--- src/rtl/scan_sel_gen_if.sv ---
// Select/enable bundle between the scan sequencer and the 2-to-4 decoder side.
// The master drives run/step; the slave (scan_sel_gen) drives a/en/wrap.
interface scan_sel_gen_if;
  logic       run;
  logic       step;
  logic [1:0] a;
  logic       en;
  logic       wrap;

  modport master (
    output run,
    output step,
    input  a,
    input  en,
    input  wrap
  );

  modport slave (
    input  run,
    input  step,
    output a,
    output en,
    output wrap
  );
endinterface

--- src/rtl/scan_sel_gen.sv ---
// Scan select generator: steps a 2-bit decoder select 0..3 with a blanked enable,
// plus freeze (HOLD) and single-step. Blanking is built only with SCAN_SEL_GEN_BLANK_EN.
module scan_sel_gen #(
  parameter int unsigned PRESCALE = 50000,
  parameter int unsigned BLANK    = 4
) (
  input  logic          clk,
  input  logic          rst,
  scan_sel_gen_if.slave bus
);

  localparam int unsigned   CW       = (PRESCALE > 2) ? $clog2(PRESCALE) : 1;
  localparam logic [CW-1:0] CNT_ZERO = {CW{1'b0}};
  localparam logic [CW-1:0] CNT_ONE  = CW'(1'b1);
  localparam logic [CW-1:0] CNT_LAST = CW'(PRESCALE - 1);
  localparam logic [CW-1:0] BLANK_C  = CW'(BLANK);

  typedef enum logic [1:0] {
    IDLE = 2'd0,
    SCAN = 2'd1,
    HOLD = 2'd2
  } state_e;

  state_e        state_q, state_d;
  logic [CW-1:0] cnt_q,   cnt_d;
  logic [1:0]    a_q,     a_d;
  logic          en_q,    en_d;
  logic          wrap_q,  wrap_d;

  // Enable level for a SCAN cycle whose period count will be k.
  function automatic logic en_at(input logic [CW-1:0] k);
`ifdef SCAN_SEL_GEN_BLANK_EN
    return (k >= BLANK_C);
`else
    return 1'b1;
`endif
  endfunction

  // Next-state and next-output logic; outputs are computed one cycle ahead
  always_comb begin
    state_d = state_q;
    cnt_d   = cnt_q;
    a_d     = a_q;
    en_d    = en_q;
    wrap_d  = 1'b0;

    case (state_q)
      IDLE: begin
        cnt_d = CNT_ZERO;
        a_d   = 2'b00;
        if (bus.run) begin
          state_d = SCAN;
          en_d    = en_at(CNT_ZERO);
        end else begin
          state_d = IDLE;
          en_d    = 1'b0;
        end
      end

      SCAN: begin
        if (cnt_q == CNT_LAST) begin
          cnt_d = CNT_ZERO;
          if (bus.run) begin
            state_d = SCAN;
            a_d     = a_q + 2'd1;
            wrap_d  = (a_q == 2'd3);
            en_d    = en_at(CNT_ZERO);
          end else begin
            state_d = HOLD;
            en_d    = 1'b1;
          end
        end else begin
          state_d = SCAN;
          cnt_d   = cnt_q + CNT_ONE;
          en_d    = en_at(cnt_q + CNT_ONE);
        end
      end

      HOLD: begin
        cnt_d = CNT_ZERO;
        // run and step together still produce a single advance
        if (bus.run || bus.step) begin
          state_d = SCAN;
          a_d     = a_q + 2'd1;
          wrap_d  = (a_q == 2'd3);
          en_d    = en_at(CNT_ZERO);
        end else begin
          state_d = HOLD;
          en_d    = 1'b1;
        end
      end

      default: begin
        state_d = IDLE;
        cnt_d   = CNT_ZERO;
        a_d     = 2'b00;
        en_d    = 1'b0;
      end
    endcase
  end

  // State and output registers with synchronous reset
  always_ff @(posedge clk) begin
    if (rst) begin
      state_q <= IDLE;
      cnt_q   <= CNT_ZERO;
      a_q     <= 2'b00;
      en_q    <= 1'b0;
      wrap_q  <= 1'b0;
    end else begin
      state_q <= state_d;
      cnt_q   <= cnt_d;
      a_q     <= a_d;
      en_q    <= en_d;
      wrap_q  <= wrap_d;
    end
  end

  assign bus.a    = a_q;
  assign bus.en   = en_q;
  assign bus.wrap = wrap_q;

endmodule

--- src/flat_wrapper.sv ---
// flat-port wrapper written by rule: the top's interface ports become plain ports
module scan_sel_gen_flat 
#(
  parameter int unsigned PRESCALE = 50000,
  parameter int unsigned BLANK    = 4
)
  (clk, rst, bus_run, bus_step, bus_a, bus_en, bus_wrap);
  scan_sel_gen_if bus_i ();
  input  logic clk;
  input  logic rst;
  input wire logic [$bits(bus_i.run)-1:0] bus_run;
  input wire logic [$bits(bus_i.step)-1:0] bus_step;
  output wire logic [$bits(bus_i.a)-1:0] bus_a;
  output wire logic [$bits(bus_i.en)-1:0] bus_en;
  output wire logic [$bits(bus_i.wrap)-1:0] bus_wrap;
  assign bus_i.run = bus_run;
  assign bus_i.step = bus_step;
  assign bus_a = bus_i.a;
  assign bus_en = bus_i.en;
  assign bus_wrap = bus_i.wrap;
  scan_sel_gen #(.PRESCALE(PRESCALE), .BLANK(BLANK)) u_core (.clk(clk), .rst(rst), .bus(bus_i));
endmodule
--- config.mk ---
export PLATFORM = ihp-sg13g2
export DESIGN_NAME = scan_sel_gen_flat
export DESIGN_NICKNAME = d
export VERILOG_FILES = /design/src/rtl/scan_sel_gen_if.sv /design/src/rtl/scan_sel_gen.sv /design/src/flat_wrapper.sv
export SDC_FILE = /design/constraint.sdc
export NUM_CORES = 1
export LEC_CHECK = 0
export ABC_AREA = 1
export CAP_MARGIN = 10
export CORE_MARGIN = 35
export CORE_UTILIZATION = 35
export CTS_BUF_LIST = sg13g2_buf_4 sg13g2_buf_8 sg13g2_buf_16
export CTS_CLUSTER_SIZE = 4
export DETAILED_ROUTE_END_ITERATION = 6
export DONT_BUFFER_PORTS = 1
export HOLD_SLACK_MARGIN = 0.12
export PLACE_DENSITY = 0.47
export SYNTH_ARGS = -nofsm -noshare
export SYNTH_HDL_FRONTEND = slang
export SYNTH_SLANG_ARGS = --single-unit
export TNS_END_PERCENT = 30
--- constraint.sdc ---
create_clock -name clk -period 1.5 [get_ports clk]
set_input_delay 0.15 -clock clk [delete_from_list [all_inputs] [get_ports clk]]
set_output_delay 0.15 -clock clk [all_outputs]
set_load 0.05 [all_outputs]
==> metrics, run 1 <==
CP Data Required Time roughly 1.6 ns; Core Region a little over 0.005 mm2; final setup fails 0; htree depth 2; Arr. time, crit path ~1.4 ns; Final Skew ~0.0021 ns; flop2flop setup slack roughly 0.13 ns; top cells by area, synth dfrbpq_1, nor2_1, nor3_1; Worst Path Class, Setup flop to flop; initial core utilization 0.382; die area between 0.02 and 0.025 mm2; sequential share of the synthesized area 0.560; routability cong. about 0.47; final hold viol count 0; post-synthesis compound-gate area fraction 0.0472; critical path launch point u_core.cnt_q[0]; period utilization 0.911; Rows 18; Worst Max-Slew Pin Slew around 0.3 ns; largest family of logic cells by synthesized area simple AND/OR/NAND/NOR gates; Cells after Synth ~130; Die X-Extent ~140 um; Initial DRT Pass Iterations 4; final non-filler cell area roughly 0.0022 mm2; slew margin rel. 0.884; GRT overflow 0; FF-to-FF End u_core.cnt_q[15]; placed instance area roughly 0.0021 mm2; HP Start bus_run; TritonCTS clock tree done; fin. max-slew vios 0; Max IR drop VDD ~3.2 mV; HP Class primary input to flop; R2R cell count 10; wire length per cell around 17 um; Sum Neg Setup Slack 0 ns; vias in the first global route roughly 850; TritonCTS buffer count 5; area of the multi-input gates between 700 and 800 um2; Post-DRT Antenna Nets 0; syn avg cell area about 15 um2; P per Cell Area 492 mW/mm2; cell taking the most area after synthesis dfrbpq_1; routed vias approximately 840; Area Overhead vs Synth 15.6%; largest net degree at the start of global routing 9; worst setup path endpoint u_core.cnt_q[15]; Die H between 100 and 150 um; crit path max fanout 4; Clock Pin Slew Worst Setup and Hold Paths around 0.04 ns; Total GRT Usage 0.0192; # clock sinks 22; clock insertion delay at the later pin of the skew report 0.19 ns; area fraction of the dominant cell type after synthesis 0.560; Port Buffers 0; Post-Syn Area around 0.0019 mm2; Top Ports 8; Yosys reg bits 22; wire length of the first global-routing pass about 4.6 mm; Fmax achieved roughly 0.73 GHz; Critical Path Source Type flop; initial antenna violation count 0; Leakage around 180 nW; Tot Pwr 1.09 mW; mux contribution to synthesized area 0; xor/xnor share of the synthesized area 0; clk buf depth 2; max-fanout violation count 0; WL final around 2.7 mm; worst r2r src u_core.cnt_q[0]; Hold WS around 0.13 ns; Taps Inserted 0; Clock Tree Root buf_4; unrepaired setup endpoints after global routing false; Final #Nets roughly 160; CTS resizes 0; vias per cell between 5 and 6; FILL cells about 320; Critical Path End Type flop; min Tclk post-route 1.37 ns; share of cells above drive strength 1 0.0818; DP HPWL ~2.1 mm; Yosys Warn Count 1; Post-route DRC 0; simple-gate share of the synthesized area 0.328; 1st-iter DRT viols 30; register area ~0.0011 mm2; maxcap violations 0; status finished clean; antenna cell count 0; Cell variety after synth 19
-- area by class of cell --
| class | instances | area share |
|---|---|---|
| Multi-Input combinational cell | 81 | 0.325 |
| Clock inverter | 2 | 0.00490 |
| Sequential cell | 22 | 0.485 |
| Clock buffer | 5 | 0.0327 |
| Inverter | 20 | 0.0490 |
| Timing Repair Buffer | 7 | 0.0318 |
| Tie cell | 22 | 0.0718 |
-- state kept, by name, summed over array words and instances, names as in the netlist --
name / cells
u_core.bus.a: 2
u_core.bus.wrap: 1
u_core.cnt_q: 16
u_core.bus.en: 1
u_core.state_q: 2
-- critical path, cell delays in order (launching register included) --
cell,delay [ns]
dfrbpq_1,0.21
nand2_2,0.08
nor3_2,0.09
nand4_1,0.18
nor3_2,0.12
nand4_1,0.12
buf_2,0.11
nor3_2,0.14
nand2_2,0.09
nand2b_2,0.03
nor2b_2,0.09
-- stage by stage --
stage          setup WS, ns  instances   util
3_5_place_dp          0.123        149  0.417
6_report              0.133        159  0.442
3_3_place_gp          0.166        149  0.417
5_1_grt              0.0205        159  0.442
4_1_cts              0.0962        158  0.440
2_1_floorplan         0.179        146      -
-- logic make-up (layout without fill, tap and decap cells) --
group                  count (synthesis)  in the layout
AOI/OAI and AO/OA                     10             10
and+or+nand+nor                       71             71
other                                  1             22
buffers and inverters                 21             34
DFF                                   22             22
-- how the worst min path moves through the flow --
stage                                    to  depth (start not counted)
after floorplan             u_core.bus.a[0]                          1
after global placement      u_core.bus.a[0]                          1
after detailed placement    u_core.bus.a[0]                          1
after CTS                 u_core.state_q[0]                          2
after global routing      u_core.state_q[0]                          2
final                     u_core.state_q[0]                          2
-- layout by cell type (no fill, tap or decap), drive strengths merged, types with 2 or more instances in the layout --
master,Yosys,final
o21ai,6,6
inv,20,22
nor3,23,23
nand3,5,5
dfrbpq,22,22
a21oi,4,4
buf,1,10
tiehi,1,22
nand4,2,2
nor2b,4,4
dlygate4sd3,0,2
nor2,25,25
nand2,8,8
-- Yosys cell counts --
cell	n
dfrbpq_1	22
nor2b_2	1
nor4_1	1
nand2_1	6
nor3_2	3
buf_1	1
nand3b_1	1
nor2_1	25
inv_1	20
nand4_1	2
nor3_1	20
and2_1	1
tiehi	1
nand3_1	5
o21ai_1	6
nand2_2	2
a21oi_1	4
nor2b_1	3
nand2b_2	1
-- metal layers --
layer   GRT usage  wire, um
Metal5          0         0
Metal4          0        36
Metal3     0.0318      1130
Metal2     0.0464      1540
-- power breakdown --
group	switching [mW]	internal, mW
clock network	0.132	0.127
logic	0.0217	0.00910
registers	0.00603	0.798
-- timing repair --
item,in CTS,in global routing
hold buffers,2,0
hold endpoints to repair,5,0
setup buffers,0,1
setup endpoints to repair,0,1
No activity file was read; power rests on OpenSTA's default activity.
==> inputs of run 2 (changes only) <==
- PLACE_DENSITY: 0.47 -> 0.6
==> run 2 against run 1 <==
Worst setup slack lost 0.065 ns. Clock skew is 0.0019 ns higher. Count of clock-buffer cells in the layout unchanged. Cell area up 1.1%. Hold slack improved by 0.0055 ns. Sequential power about the same. Routed wire length shrank 0.11%. Largest cell class unchanged. Critical path type unchanged. Critical path depth down 1. Power hardly changed.
==> metrics, run 2 (same netlist as run 1, synthesis figures left out) <==
Clk pwr share 0.236; WL final 2.71 mm; maxcap violations 0; 1st-iter DRT viols 40; Worst Path Buf+Inv 0; TritonCTS buffer count 5; Reg with most FFs u_core.cnt_q; utilization after layout 0.447; Arr. time, crit path roughly 1.5 ns; Clock Tree Root buf_4; Hold WS 0.138 ns; Taps Inserted 0; final setup fails 0; max reg flops 16; unrepaired setup endpoints after global routing true; Clock Pin Slew Worst Setup and Hold Paths approximately 0.040 ns; Worst Max-Slew Pin Slew 0.282 ns; final hold viol count 0; share of cells above drive strength 1 0.0920; Fmax achieved 0.698 GHz; Max stage delay on crit path roughly 0.2 ns; Critical Path Source Type flop; CP Data Required Time around 1.6 ns; Final Skew a little over 0.004 ns; Die H approximately 140 um; critical path cell sequence nand2_2 > nor3_2 > nand4_1 > nor3_2 > nand4_1 > nor3_2 > nand2_2 > nand2b_2 > nor2b_2; Max IR drop VDD roughly 1.8 mV; Die X-Extent between 100 and 150 um; Total GRT Usage 0.0189; wire length per cell between 15 and 20 um; CP max-delay cell dfrbpq_2; htree depth 2; Port Buffers 0; Post-DRT Antenna Nets 0; switch share 0.146; vias per cell around 5.1; status finished clean; CP top delay family simple AND/OR/NAND/NOR gates; GRT overflow 0; Reg power frac 0.736; vias in the first global route between 700 and 800; FILL cells about 300; Core Region 0.00503 mm2; HP Class primary input to flop; Top Ports 8; Rows 18; Critical Path End Type flop; area of the multi-input gates about 720 um2; part of the power in combinational logic 0.028; die area about 0.021 mm2; Switch Pwr around 0.16 mW; min Tclk post-route 1.43 ns; initial core utilization 0.382; routability cong. roughly 0.46; # clock sinks 22; crit path max fanout 4; antenna cell count 0; slew margin rel. 0.887; commonest non-fill, non-tap cells in the layout nor2_1, inv_1, tiehi; Leakage around 180 nW; Final #Nets ~170; Pint 0.934 mW; placed instance area ~0.0021 mm2; wire length of the first global-routing pass ~4.4 mm; Initial DRT Pass Iterations 4; Worst Path Class, Setup flop to flop; clock insertion delay at the later pin of the skew report 0.19 ns; largest net degree at the start of global routing 9; final non-filler cell area around 0.0022 mm2; max-fanout violation count 0; period utilization 0.955; fin. max-slew vios 0; clk buf depth 2; initial antenna violation count 0; TritonCTS clock tree done; P per Cell Area about 490 mW/mm2; Most common cell on crit path nor3_2; Area Overhead vs Synth 16.8%; Post-route DRC 0; routed vias between 800 and 900; register area ~0.0011 mm2; most common cell after layout, fill and taps aside nor2_1; DP HPWL 2.11 mm
-- run 2: cell count changes in the layout (fill, tap and decap cells not counted), sizes merged --
cell and delta:
buf +5, dlygate4sd3 -1
-- run 2: power groups by stage --
stage,registers [mW],logic [mW],clock network (mW)
6_report,0.805,0.0304,0.259
5_1_grt,0.804,0.0355,0.290
4_1_cts,0.804,0.0281,0.268
3_5_place_dp,0.815,0.0260,0
3_3_place_gp,0.815,0.0257,0
2_1_floorplan,0.814,0.0216,0
-- run 2: metal layers --
metal   up-vias  routed length [um]  GRT usage
Metal1      477                   -          -
Metal2      344                1600     0.0487
Metal3        6                1080     0.0289
Metal4        0                  24          0
Metal5        -                   0          0
-- run 2: final timing paths --
path / from / end / slack (ns) / cells after the start
max: u_core.cnt_q[1] / u_core.cnt_q[15] / 0.07 / 9
min: bus_step / u_core.state_q[1] / 0.14 / 2
max reg2reg: u_core.cnt_q[1] / u_core.cnt_q[15] / 0.07 / 9
min reg2reg: u_core.cnt_q[7] / u_core.cnt_q[7] / 0.32 / 2
-- run 2: timing repair --
item | 4_1_cts | 5_1_grt
hold buffers | 1 | 0
resized for setup | 0 | 2
endpoints found under the setup margin | 0 | 2
endpoints found under the hold margin | 5 | 0
setup buffers | 0 | 7
-- run 2: cell type report --
type	count	area share
Clock inverter	2	0.00485
Tie cell	22	0.0711
Sequential cell	22	0.481
Multi-Input combinational cell	81	0.321
Timing Repair Buffer	11	0.0404
Inverter	20	0.0485
Clock buffer	5	0.0323
-- run 2: stage by stage --
stage	cells	total power, mW	setup TNS [ns]	setup slack, ns
detailed placement	148	0.841	0	0.0823
global route	163	1.13	-0.0896	-0.0627
global placement	148	0.840	0	0.140
finish	163	1.09	0	0.0680
floorplan	146	0.835	0	0.179
CTS	156	1.10	0	0.0697
==> inputs of run 3 (changes only) <==
- PLACE_DENSITY: 0.6 -> 0.61
- clock period: 1.5 -> 1.3 ns (I/O delays scaled with it)
==> run 3 against run 2 <==
First-iteration DRC count decreased by 15%. Via count increased by 0.36%. Clock power increased by 12%. Utilization increased by 0.76 points. Routed wire length increased by 2.5%. Maximum frequency increased by 15%. Sequential share of layout area decreased by 0.80 points. Flip-flop and latch count unchanged. Hold slack got worse by 0.0078 ns. Largest cell class unchanged.
==> metrics, run 3 (same netlist as run 1, synthesis figures left out) <==
status finished clean; routed vias 830; wire length of the first global-routing pass around 4.6 mm; Clock Tree Root buf_4; fin. max-slew vios 0; Levels on crit path 9; worst setup path endpoint u_core.cnt_q[15]; unrepaired setup endpoints after global routing true; final hold viol count 0; WL final approximately 2.8 mm; R2R cell count 9; CP Data Required Time around 1.4 ns; DP Cell Count 153; Critical Path Source Type flop; max reg flops 16; vias per cell 5.03; critical path launch point u_core.cnt_q[0]; Worst Path Class, Setup flop to flop; worst r2r src u_core.cnt_q[0]; Post-route DRC 0; CP max-delay cell dfrbpq_2; dpl ws slightly below 0.04 ns; slew margin rel. 0.887; Total GRT Usage 0.0192; HP Class primary input to flop; max-fanout violation count 0; period utilization 0.957; wire length per cell around 17 um; largest net degree at the start of global routing 9; flop2flop setup slack between 0.05 and 0.06 ns; Final Skew between 0.005 and 0.006 ns; initial antenna violation count 0; TritonCTS clock tree done; share of cells above drive strength 1 0.127; Core Region roughly 0.0050 mm2; Leakage between 150 and 200 nW; htree depth 2; # clock sinks 22; worst setup margin between 0.05 and 0.06 ns; FF-to-FF End u_core.cnt_q[15]; min Tclk post-route about 1.2 ns; clock insertion delay at the later pin of the skew report 0.19 ns; CP top delay family simple AND/OR/NAND/NOR gates; initial core utilization 0.382; WHS Path Cells 2; Area Overhead vs Synth 18.8%; Most common cell on crit path nor3_2; Post-DRT Antenna Nets 0; maxcap violations 0; Final #Nets 169; Rows 18; commonest non-fill, non-tap cells in the layout nor2_1, inv_1, tiehi; routability cong. approximately 0.46; Port Buffers 0; Die H approximately 140 um; DP HPWL between 2 and 2.5 mm; crit path max fanout 4; Max stage delay on crit path around 0.20 ns; Max IR drop VDD ~1.7 mV; Worst Path Buf+Inv 0; vias in the first global route around 830; clk buf depth 2; Taps Inserted 0; Critical Path End Type flop; TritonCTS buffer count 5; fin cells 165; Arr. time, crit path 1.31 ns; Reg with most FFs u_core.cnt_q; antenna cell count 0; Die X-Extent 144 um; 1st-iter DRT viols 34; die area approximately 0.021 mm2; final setup fails 0; Sum Neg Setup Slack 0 ns; Fmax achieved ~0.80 GHz; GRT overflow 0; critical path cell sequence nand2_2 > nor3_2 > nand4_1 > nor3_2 > nand4_1 > nor3_2 > nand2_2 > nand2b_2 > nor2b_2; Initial DRT Pass Iterations 4; Clock Pin Slew Worst Setup and Hold Paths roughly 0.04 ns; most common cell after layout, fill and taps aside nor2_1; Top Ports 8; P per Cell Area between 500 and 600 mW/mm2; Tot Pwr 1.26 mW; Worst Max-Slew Pin Slew ~0.28 ns
run 3: how the worst min path moves through the flow:
stage / endpoint / start / slack [ns]
after global placement: u_core.bus.a[0] / rst / 0.20
after floorplan: u_core.bus.a[0] / rst / 0.19
final: u_core.state_q[1] / bus_step / 0.13
after global routing: u_core.state_q[1] / bus_step / 0.13
after CTS: u_core.state_q[1] / bus_step / 0.13
after detailed placement: u_core.bus.a[0] / rst / 0.20
run 3: area by class of cell:
cell class,count,area [um2]
fillers,307,2750
tie cells,22,160
inverters,20,109
flip-flops and latches,22,1080
clock inverters,2,10.9
multi-input cells,81,744
clock buffers,5,72.6
repair buffers,13,107
run 3: worst reg2reg max path, stage by stage (launching register included):
cell	delay, ns
dfrbpq_2	0.20
nand2_2	0.06
nor3_2	0.09
nand4_1	0.15
nor3_2	0.11
nand4_1	0.15
nor3_2	0.17
nand2_2	0.09
nand2b_2	0.03
nor2b_2	0.09
run 3: timing repair:
action / in CTS / in global routing
setup buffers: 0 / 4
setup endpoints to repair: 0 / 9
endpoints found under the hold margin: 5 / 0
hold buffers: 1 / 0
resized for setup: 0 / 9
run 3: where the power goes:
part           internal [mW]  switching, mW  total, mW
Sequential             0.922        0.00697      0.929
Combinational         0.0105         0.0262     0.0367
Clock                  0.146          0.145      0.291
Total                   1.08          0.178       1.26
run 3: per-stage QoR:
stage,area (um2),hold WS (ns),util
after detailed placement,2130,0.198,0.423
after global routing,2280,0.128,0.454
final,2280,0.130,0.454
after floorplan,2080,0.189,-
after global placement,2130,0.197,0.423
after CTS,2230,0.127,0.443
run 3: per-layer routing:
metal | up-vias | GRT usage | routed length, um
Metal1 | 479 | - | -
Metal2 | 341 | 0.0497 | 1700
Metal5 | - | 0 | 0
Metal4 | 0 | 0 | 38
Metal3 | 10 | 0.0292 | 1030
